--- src/rtl/dmem_port_arbiter.sv ---
// dmem_port_arbiter: shares the single-port data memory between the
// core load/store path (0) and the loader (1), one access at a time.
module dmem_port_arbiter #(
  parameter int ADDR_W     = 32,
  parameter int DATA_W     = 32,
  parameter int RD_LAT     = 1,
  parameter int FIXED_PRIO = 0
) (
  input  logic                clk,
  input  logic                reset,
  input  logic                req0,
  input  logic                req1,
  input  logic                we0,
  input  logic                we1,
  input  logic [ADDR_W-1:0]   addr0,
  input  logic [ADDR_W-1:0]   addr1,
  input  logic [DATA_W-1:0]   wdata0,
  input  logic [DATA_W-1:0]   wdata1,
  input  logic [DATA_W/8-1:0] be0,
  input  logic [DATA_W/8-1:0] be1,
  output logic                gnt0,
  output logic                gnt1,
  output logic                rvalid0,
  output logic                rvalid1,
  output logic [DATA_W-1:0]   rdata0,
  output logic [DATA_W-1:0]   rdata1,
  output logic                mem_en,
  output logic                mem_we,
  output logic [ADDR_W-1:0]   mem_addr,
  output logic [DATA_W-1:0]   mem_wdata,
  output logic [DATA_W/8-1:0] mem_be,
  input  logic [DATA_W-1:0]   mem_rdata,
  output logic                busy,
  output logic                owner
);

  typedef enum logic [1:0] {
    IDLE,
    ISSUE,
    WAIT,
    RESP
  } state_t;

  localparam logic [2:0] LAT = 3'(RD_LAT);

  state_t     state;
  logic       last_owner;
  logic [2:0] cnt;
  logic       win;

  always_comb begin
    win = 1'b0;
    if (FIXED_PRIO != 0)
      win = ~req0;
    else if (req0 && req1)
      win = ~last_owner;
    else
      win = req1;
  end

  always_ff @(posedge clk or negedge reset) begin
    if (!reset) begin
      state      <= IDLE;
      last_owner <= 1'b1;
      cnt        <= '0;
      gnt0       <= 1'b0;
      gnt1       <= 1'b0;
      rvalid0    <= 1'b0;
      rvalid1    <= 1'b0;
      rdata0     <= '0;
      rdata1     <= '0;
      mem_en     <= 1'b0;
      mem_we     <= 1'b0;
      mem_addr   <= '0;
      mem_wdata  <= '0;
      mem_be     <= '0;
      busy       <= 1'b0;
      owner      <= 1'b0;
    end else begin
      gnt0    <= 1'b0;
      gnt1    <= 1'b0;
      rvalid0 <= 1'b0;
      rvalid1 <= 1'b0;
      mem_en  <= 1'b0;
      mem_we  <= 1'b0;
      unique case (state)
        IDLE: begin
          if (req0 || req1) begin
            state      <= ISSUE;
            busy       <= 1'b1;
            owner      <= win;
            last_owner <= win;
            gnt0       <= ~win;
            gnt1       <= win;
            mem_en     <= 1'b1;
            mem_we     <= win ? we1 : we0;
            mem_addr   <= win ? addr1 : addr0;
            mem_wdata  <= win ? wdata1 : wdata0;
            mem_be     <= win ? be1 : be0;
          end
        end
        ISSUE: begin
          // mem_we still holds the issued command's direction here
          if (mem_we) begin
            state <= IDLE;
            busy  <= 1'b0;
          end else begin
            state <= WAIT;
            cnt   <= 3'd1;
          end
        end
        WAIT: begin
          if (cnt == LAT) begin
            state <= RESP;
            if (owner) begin
              rdata1  <= mem_rdata;
              rvalid1 <= 1'b1;
            end else begin
              rdata0  <= mem_rdata;
              rvalid0 <= 1'b1;
            end
          end else begin
            cnt <= cnt + 3'd1;
          end
        end
        RESP: begin
          state <= IDLE;
          busy  <= 1'b0;
        end
      endcase
    end
  end

endmodule

--- config.mk ---
export PLATFORM = asap7
export DESIGN_NAME = dmem_port_arbiter
export DESIGN_NICKNAME = d
export VERILOG_FILES = /design/src/rtl/dmem_port_arbiter.sv
export SDC_FILE = /design/constraint.sdc
export NUM_CORES = 1
export LEC_CHECK = 0
export BUFFER_PORTS_ARGS = -buffer_cell BUFx4_ASAP7_75t_R
export CAP_MARGIN = 20
export CORE_ASPECT_RATIO = 1.5
export CORE_MARGIN = 3
export CORE_UTILIZATION = 35
export CORNER = BC
export CTS_CLUSTER_DIAMETER = 5
export DETAILED_ROUTE_END_ITERATION = 10
export HOLD_SLACK_MARGIN = 15.0
export SYNTH_ARGS = -nofsm -noshare
export SYNTH_HDL_FRONTEND = slang
export SYNTH_SLANG_ARGS = --single-unit
--- constraint.sdc ---
# times in ps, capacitances in fF
create_clock -name clk -period 200 [get_ports clk]
set_input_delay 40 -clock clk [delete_from_list [all_inputs] [get_ports clk]]
set_output_delay 40 -clock clk [all_outputs]
set_load 1 [all_outputs]
==> reports/metrics.csv, run 1 <==
stage,metric,value,unit
yosys,synth_cell_types,22,
die,die_w,19.4,um
yosys,syn_area,93.6,um^2
setup_path,end_kind,flip-flop,
die,core,262,um^2
clock_tree,path_clk_slew,11,ps
setup_path,required,258,ps
sta,setup_viol,6,
route,drt_iter0_markers,134,
grt,grt_max_degree,43,
route,ant_nets,0,
setup_path,cp_top_family,compound AO/OA/AOI/OAI gates,
sta,finalCritPeriodShare,100,%
cells_and_area,diodes,0,
die,fp-row-count,73,
cells_and_area,seqCellArea,55.3,um^2
die,io_pins,314,
grt,grt_first_pass_wirelength,5020,um
power_and_ir_drop,leakagePower,0.0821,uW
cells_and_area,final_cells,1525,
yosys,syn_inst,563,
yosys,yosys.area.top_type,DFFASRHQNx1,
clock_tree,htreeDepth,4,
setup_path,start_kind,flip-flop,
cells_and_area,nFillCells,1316,
sta,max-slew-margin-rel,70.2,%
die,dieArea,504,um^2
die,start_util,35.8,%
yosys,ys.flop_type,DFFASRHQNx1,
route,routed_wl,3710,um
setup_path,cp_slowest_stage_delay,50,ps
clock_tree,cts_root_buf,BUFx4,
run_status,outcome,"finished, violations left",
sta,worst_slew_pin_slew,95.3,ps
route,vias,9366,
yosys,async_flop_share,100,%
power_and_ir_drop,vdd_drop_max,10.3,mV
clock_tree,cts_tree,done,
power_and_ir_drop,power.density,41800,nW/um^2
grt,grtUsageTotal,8.31,%
cells_and_area,drive_above_1_share,59.8,%
grt,grt_overflow,0,
cells_and_area,syn2layout_area_growth,75.9,%
yosys,avgSynthCellArea,0.166,um^2
sta,max_clock_freq,4.98,GHz
clock_tree,cts_sinks,146,
clock_tree,ctsResizeCount,0,
route,wl_per_cell,2.43,um
sta,clock_skew,3.75,ps
cells_and_area,multiInputGateArea,26.6,um^2
cells_and_area,nets,1540,
setup_path,path_buf_inv,2,
grt,grt_pass1_vias,8427,
yosys,synth-seq-cells,146,
sta,tns,-4.29,ps
cells_and_area,post-route-util,62.9,%
route,drc,0,
sta,setup_slack,-0.996,ps
sta,fin_crit,201,ps
yosys,synthTopCellsByCount,"148 x INVx1, 146 x DFFASRHQNx1, 68 x AO222x2",
clock_tree,numCtsBuffers,17,
placement,io_buffer_count,313,
setup_path,worstPathCellList,"AND2x4, OA211x2, BUFx3, AO222x2, BUFx2",
yosys,ys_top_cells_by_area,"DFFASRHQNx1 59%, AO222x2 13%, INVx1 6.9%, OA21x2 3.7%, AO21x1 3.6%",
job,cap_violations,0,
route,first_pass_iters,4,
placement,dp.final_hpwl,2660,um
clock_tree,clk_latency,63,ps
sta,drv_slew,0,
setup_path,crit_arrival,259,ps
route,via_per_inst,6.14,
placement,dp.cells,1153,
setup_path,criticalPathCategory,flip-flop to flip-flop,
yosys,yosysTopAreaCellShare,59.1,%
run_status,violations,negative setup slack,
yosys,seq_area_frac_synth,59.1,%
setup_path,critPathMaxFanout,23,
worst_hold_path,holdCritPathClass,input pin to flip-flop,
clock_tree,clk_path_buf_depth,2,
placement,gp_congestion,0.543,
placement,pre_cts_ws,21.6,ps
yosys,yosysMostFrequentCell,INVx1,
sta,hold_viol_final,0,
die,die_h,26.0,um
yosys,synth_warnings,1,
setup_path,cpMaxStageDelayCell,DFFASRHQNx1,
## flip-flops by register name, indices dropped and copies added (netlist names), 2 cells and up
signal     flops
rdata0        32
mem_be         4
mem_addr      32
rdata1        32
state          2
mem_wdata     32
cnt            3
## tightest hold or removal path: cells and delay by family
kind	cells	cell delay, ps
AO/OA/AOI/OAI	1	12
buffers and inverters	2	29
AND/OR/NAND/NOR	1	11
## final cells by class
| cell class | instances | area share, % |
|---|---|---|
| clock buffers | 31 | 3.36 |
| clock inverters | 1 | 0.0443 |
| inverters | 148 | 3.93 |
| multi-input cells | 224 | 16.2 |
| flip-flops and latches | 146 | 33.6 |
| well taps | 146 | 2.58 |
| tie cells | 146 | 3.88 |
| repair buffers | 683 | 36.4 |
## cell usage in the layout (no fill, tap or decap), drive strengths merged
master     synthesis  layout
OR4                3       3
AO222             68      68
AO21              39      39
INV              148     149
AND2               2       2
OAI21              3       3
AND5               1       1
OR3               32      32
TIEHI              1     146
BUF               44     714
OA211              3       3
NAND2              5       5
AND3              32      32
DFFASRHQN        146     146
OA22               1       1
AO22               1       1
OA21              34      34
## through the flow
stage               area (um^2)  power, uW  hold WS, ps
floorplan                  99.9       3980         14.2
global placement            134       5270         47.7
detailed placement          134       5280         47.7
CTS                         157       6860         2.14
global route                165       7140         15.7
finish                      165       6890         19.0
## path summary, 6_finish.rpt
kind	from	to	slack, ps	depth (start not counted)
max	state[1]	mem_wdata[28]	-1	5
min in group asynchronous	reset	mem_addr[10]	27	4
max in group asynchronous	reset	last_owner	107	4
min reg2reg	rdata0[11]	rdata0[11]	48	2
min	mem_rdata[2]	rdata0[2]	19	4
max reg2reg	state[1]	mem_wdata[28]	-1	5
## power breakdown
| group | switching, uW | internal [uW] |
|---|---|---|
| combinational | 1480 | 2200 |
| clock | 420 | 745 |
| sequential | 168 | 1870 |
## routing by layer
layer | global-route usage, % | vias to the layer above | wire length (um)
M1 | - | 3398 | -
M3 | 14.3 | 782 | 1570
M7 | 0 | - | 0
M5 | 4.05 | 6 | 248
M2 | 14.1 | 5013 | 1090
M6 | 0 | 4 | 0
M4 | 9.28 | 163 | 795
## timing repair
action                     4_1_cts  5_1_grt
hold endpoints to repair       158      105
setup endpoints to repair        0        1
setup buffers                    0        1
hold buffers                   238      101
## logic make-up (layout without fill, tap and decap cells)
kind of cell           after synthesis  in the layout  synth area share, %
buffers and inverters              192            863                 12.4
AOI/OAI and AO/OA                  149            149                 21.1
DFF                                146            146                 59.1
and+or+nand+nor                     75             75                 7.34
other                                1            146               0.0467
(Power assumes the default switching activity.)
==> run 2, diff against run 1 <==
--- a/config.mk
+++ b/config.mk
@@ -14,6 +14,7 @@
 export CTS_CLUSTER_DIAMETER = 5
 export DETAILED_ROUTE_END_ITERATION = 10
 export HOLD_SLACK_MARGIN = 15.0
+export SKIP_CTS_REPAIR_TIMING = 1
 export SYNTH_ARGS = -nofsm -noshare
 export SYNTH_HDL_FRONTEND = slang
 export SYNTH_SLANG_ARGS = --single-unit
==> run 2 against run 1 <==
  * The run ends with negative hold slack unresolved
  * Routed wire length decreased by 6.2%
  * Critical path depth stayed put
  * Die area did not move
  * Critical path type unchanged
  * Largest power group unchanged
  * Hold slack got worse by 19 ps
  * Sequential cell count did not move
  * Clock skew about the same
  * First-iteration DRC count is 40% higher
  * Largest cell class is now registers
  * Sequential share of layout area up 1.6 points
  * Final cell count fell by 6.6%
==> reports/metrics.csv, run 2 (same netlist as run 1, synthesis figures left out) <==
stage,metric,value,unit,change
cells_and_area,multiInputGateArea,26.6,um^2,unchanged
placement,gp_congestion,0.543,,unchanged
sta,setup_slack,9.30,ps,+10.3 ps
die,dieArea,504,um^2,unchanged
clock_tree,path_clk_slew,12,ps,about the same
setup_path,cpMaxStageDelayCell,DFFASRHQNx1,,
job,cap_violations,0,,unchanged
cells_and_area,nets,1439,,-6.6%
setup_path,critPathMaxFanout,26,,+13%
clock_tree,htreeDepth,4,,unchanged
die,core,262,um^2,unchanged
grt,grt_first_pass_wirelength,4610,um,-8.2%
clock_tree,cts_root_buf,BUFx4,,
placement,dp.final_hpwl,2660,um,unchanged
die,start_util,35.8,%,unchanged
placement,io_buffer_count,313,,unchanged
setup_path,criticalPathCategory,flip-flop to flip-flop,,
route,drt_iter0_markers,187,,+40%
grt,grt_max_degree,43,,unchanged
die,die_w,19.4,um,unchanged
power_and_ir_drop,vdd_drop_max,9.59,mV,-7.0%
cells_and_area,drive_above_1_share,56.6,%,-3.2 points
route,vias,8658,,-7.6%
worst_hold_path,holdCritPathClass,input pin to flip-flop,,
grt,grt_overflow,0,,unchanged
cells_and_area,final_cells,1424,,-6.6%
sta,grt_setup_unrepaired,false,,
grt,grt_pass1_vias,7226,,-14%
sta,fin_crit,191,ps,-10.3 ps
setup_path,cp_top_family,compound AO/OA/AOI/OAI gates,,
sta,whs,-0.331,ps,-19.4 ps
route,via_per_inst,6.08,,-1.0%
setup_path,worstPathCellList,"AND2x4, OA211x2, BUFx6f, AO222x2, BUFx2",,
sta,clock_skew,3.77,ps,+0.0202 ps
sta,max-slew-margin-rel,71.3,%,+1.1 points
sta,finalCritPeriodShare,95.4,%,-5.1 points
clock_tree,clk_path_buf_depth,2,,unchanged
setup_path,required,258,ps,about the same
clock_tree,cts_tree,done,,
sta,tns,0,ps,+4.29 ps
setup_path,cp_slowest_stage_delay,50,ps,about the same
sta,setup_viol,0,,-6
clock_tree,clk_latency,63,ps,about the same
setup_path,rrSetupSlack,9,ps,+10 ps
setup_path,start_kind,flip-flop,,
sta,max_clock_freq,5.24,GHz,+5.4%
run_status,outcome,"finished, violations left",,
route,wl_per_cell,2.44,um,+0.48%
cells_and_area,syn2layout_area_growth,68.1,%,
setup_path,crit_arrival,249,ps,-10 ps
clock_tree,cts_sinks,146,,unchanged
cells_and_area,diodes,0,,unchanged
cells_and_area,final_common_cell,BUFx4,,
placement,dp.cells,1153,,unchanged
die,fp-row-count,73,,unchanged
route,first_pass_iters,5,,+1
route,ant_nets,0,,unchanged
setup_path,end_kind,flip-flop,,
route,drc,0,,unchanged
grt,grtUsageTotal,7.73,%,-0.58 points
sta,drv_slew,0,,unchanged
setup_path,path_buf_inv,2,,unchanged
placement,pre_cts_ws,21.6,ps,unchanged
power_and_ir_drop,power.density,42700,nW/um^2,+2.1%
route,routed_wl,3480,um,-6.2%
sta,hold_viol_final,3,,+3
clock_tree,numCtsBuffers,17,,unchanged
cells_and_area,seqCellArea,55.3,um^2,unchanged
die,io_pins,314,,unchanged
cells_and_area,final_cell_mix,"314 x BUFx4, 242 x BUFx2, 148 x INVx1, 146 x DFFASRHQNx1, 146 x TIEHIx1",,
die,die_h,26.0,um,unchanged
run_status,violations,negative hold slack,,
cells_and_area,nFillCells,1418,,+7.8%
power_and_ir_drop,leakagePower,0.0778,uW,-5.3%
sta,worst_slew_pin_slew,91.7,ps,-3.65 ps
[run 2: layout make-up]
type | count | share of cell area, %
sequential | 146 | 35.2
tie | 146 | 4.06
clock buffer | 31 | 3.51
timing repair buffer | 582 | 33.5
inverter | 148 | 4.11
tap | 146 | 2.71
clock inverter | 1 | 0.0463
multi-input combinational | 224 | 16.9
[run 2: power breakdown]
part,internal (uW),switching (uW)
registers,1870,166
logic,2090,1420
clock network,745,418
[run 2: path summary, 6_finish.rpt]
path	depth (start not counted)	from	to
min	2	addr0[8]	mem_addr[8]
min in group asynchronous	4	reset	mem_addr[1]
max in group asynchronous	4	reset	last_owner
min reg2reg	2	rdata0[19]	rdata0[19]
max reg2reg	5	state[1]	mem_wdata[31]
max	5	state[1]	mem_wdata[31]
[run 2: per-stage QoR]
step	utilization (%)	total power, uW	cell area, um^2
after floorplan	-	3980	99.9
after detailed placement	51.3	5280	134
after global placement	51.3	5270	134
final	60.1	6720	157
after CTS	53.4	6440	140
after global routing	60.1	6980	157
[run 2: layer usage]
layer  track usage [%]  routed length, um  vias to the layer above
M1                   -                  -                     3196
M6                   0                  0                        2
M3                12.3               1430                      658
M4                9.31                752                      150
M2                13.3               1040                     4650
M7                   0                  0                        -
M5                4.32                255                        2
==> run 3, diff against run 2 <==
--- a/config.mk
+++ b/config.mk
@@ -5,7 +5,6 @@
 export SDC_FILE = /design/constraint.sdc
 export NUM_CORES = 1
 export LEC_CHECK = 0
-export BUFFER_PORTS_ARGS = -buffer_cell BUFx4_ASAP7_75t_R
 export CAP_MARGIN = 20
 export CORE_ASPECT_RATIO = 1.5
 export CORE_MARGIN = 3
@@ -13,6 +12,7 @@
 export CORNER = BC
 export CTS_CLUSTER_DIAMETER = 5
 export DETAILED_ROUTE_END_ITERATION = 10
+export DONT_BUFFER_PORTS = 1
 export HOLD_SLACK_MARGIN = 15.0
 export SKIP_CTS_REPAIR_TIMING = 1
 export SYNTH_ARGS = -nofsm -noshare
==> constraint.sdc (replaced) <==
# times in ps, capacitances in fF
create_clock -name clk -period 210 [get_ports clk]
set_input_delay 42 -clock clk [delete_from_list [all_inputs] [get_ports clk]]
set_output_delay 42 -clock clk [all_outputs]
set_load 1 [all_outputs]
==> run 3 against run 2 <==
  * First-iteration DRC count rose by 37%
  * Critical path depth rose by 1
  * The run still ends with negative hold slack unresolved
  * Largest cell class unchanged
  * Clock skew down 0.35 ps
  * Non-clock buffer count down 391
  * Register-to-register slack worse by 3 ps
==> reports/metrics.csv, run 3 (same netlist as run 1, synthesis figures left out) <==
stage,metric,value,unit,change
clock_tree,path_clk_slew,12,ps,about the same
cells_and_area,post-route-util,45.5,%,-15 points
worst_hold_path,holdCritPathClass,input pin to flip-flop,,
sta,fin_crit,204,ps,+12.9 ps
run_status,violations,negative hold slack,,
die,dieArea,504,um^2,unchanged
grt,grt_overflow,0,,unchanged
power_and_ir_drop,vdd_drop_max,9.00,mV,-6.2%
sta,drv_slew,0,,unchanged
setup_path,criticalPathCategory,flip-flop to flip-flop,,
die,core,262,um^2,unchanged
placement,dp.final_hpwl,2290,um,-14%
sta,max-slew-margin-rel,32.4,%,-39 points
clock_tree,cts_root_buf,BUFx4,,
clock_tree,clk_latency,63,ps,about the same
clock_tree,htreeDepth,4,,unchanged
placement,placed_area,101,um^2,-25%
sta,tns,0,ps,unchanged
run_status,outcome,"finished, violations left",,
placement,dp.cells,828,,-28%
sta,clock_skew,3.41,ps,-0.352 ps
route,first_pass_iters,4,,-1
power_and_ir_drop,p_int,3480,uW,-26%
power_and_ir_drop,p_switching,1740,uW,-14%
grt,grt_pass1_vias,5660,,-22%
clock_tree,numCtsBuffers,17,,unchanged
setup_path,end_kind,flip-flop,,
sta,setup_viol,0,,unchanged
route,wl_per_cell,2.88,um,+18%
sta,worst_slew_pin_slew,216,ps,+125 ps
cells_and_area,final_cells,1033,,-27%
route,via_per_inst,6.81,,+12%
clock_tree,cts_tree,done,,
power_and_ir_drop,swShare,33.3,%,+3.4 points
setup_path,rrSetupSlack,6,ps,-3 ps
clock_tree,clk_path_buf_depth,2,,unchanged
clock_tree,cts_sinks,146,,unchanged
route,drc,0,,unchanged
grt,grtUsageTotal,6.67,%,-1.1 points
setup_path,critPathMaxFanout,27,,+3.8%
die,die_h,26.0,um,unchanged
die,die_w,19.4,um,unchanged
power_and_ir_drop,seqPwrFrac,37.2,%,+6.9 points
cells_and_area,fin_area,119,um^2,-24%
die,start_util,35.8,%,unchanged
sta,finalCritPeriodShare,97.0,%,+1.6 points
grt,grt_first_pass_wirelength,3920,um,-15%
sta,max_clock_freq,4.91,GHz,-6.3%
power_and_ir_drop,leakagePower,0.0504,uW,-35%
cells_and_area,drive_above_1_share,37.4,%,-19 points
cells_and_area,diodes,0,,unchanged
placement,io_buffer_count,0,,-100%
cells_and_area,final_cell_mix,"174 x BUFx2, 148 x INVx1, 146 x DFFASRHQNx1, 146 x TIEHIx1, 68 x AO222x2",,
cells_and_area,final_common_cell,BUFx2,,
route,routed_wl,2980,um,-14%
power_and_ir_drop,p_comb_share,42.3,%,-10 points
route,ant_nets,0,,unchanged
cells_and_area,syn2layout_area_growth,27.3,%,
sta,hold_viol_final,69,,+66
grt,grt_max_degree,147,,+240%
placement,gp_congestion,0.543,,about the same
setup_path,crit_arrival,252,ps,+3 ps
sta,whs,-17.6,ps,-17.3 ps
setup_path,start_kind,flip-flop,,
power_and_ir_drop,p_clk_share,20.5,%,+3.2 points
job,cap_violations,0,,unchanged
route,drt_iter0_markers,257,,+37%
power_and_ir_drop,power.density,43800,nW/um^2,+2.6%
die,fp-row-count,73,,unchanged
setup_path,required,259,ps,about the same
cells_and_area,nets,1048,,-27%
sta,grt_setup_unrepaired,false,,
route,vias,7033,,-19%
die,io_pins,314,,unchanged
run 3: routing by layer:
metal	wire, um	track usage [%]	part of all wire (%)	vias up
M2	813	10.3	27	3766
M3	1170	10.3	39	669
M1	-	-	-	2414
M7	0	0	0	-
M4	738	9.48	25	180
M5	252	3.97	8.5	4
M6	6	0	0.20	0
run 3: worst max-delay path, stage by stage (launching register included):
cell	delay, ps
DFFASRHQNx1	46
INVx1	20
AND5x2	40
BUFx6f	22
AND3x1	22
BUFx2	14
AO21x1	11
run 3: layout make-up:
class,instances,area [um^2]
clock buffer,26,4.91
clock inverter,6,0.481
inverter,148,6.47
timing repair buffer,191,14.7
sequential,146,55.3
tie,146,6.39
tap,146,4.26
multi-input combinational,224,26.6
fill,1197,143
run 3: worst paths after layout:
path | start | end | cells after the start
max | cnt[0] | rdata0[26] | 6
max in group asynchronous | reset | last_owner | 3
min in group asynchronous | reset | mem_wdata[1] | 3
max reg2reg | cnt[0] | rdata0[26] | 6
min | we0 | mem_we | 1
min reg2reg | cnt[0] | cnt[1] | 2
run 3: power by group through the flow:
stage | logic [uW] | registers (uW) | clock network (uW)
final | 2210 | 1940 | 1070
after global routing | 2340 | 1960 | 1120
after CTS | 2050 | 1940 | 1090
after detailed placement | 2050 | 1960 | 0
after global placement | 2050 | 1960 | 0
after floorplan | 1850 | 1940 | 0
run 3: per-stage QoR:
stage,setup slack (ps),power [uW]
2_1_floorplan,37.4,3790
3_3_place_gp,27.9,4000
3_5_place_dp,25.8,4010
4_1_cts,21.1,5080
5_1_grt,3.14,5430
6_report,6.40,5220
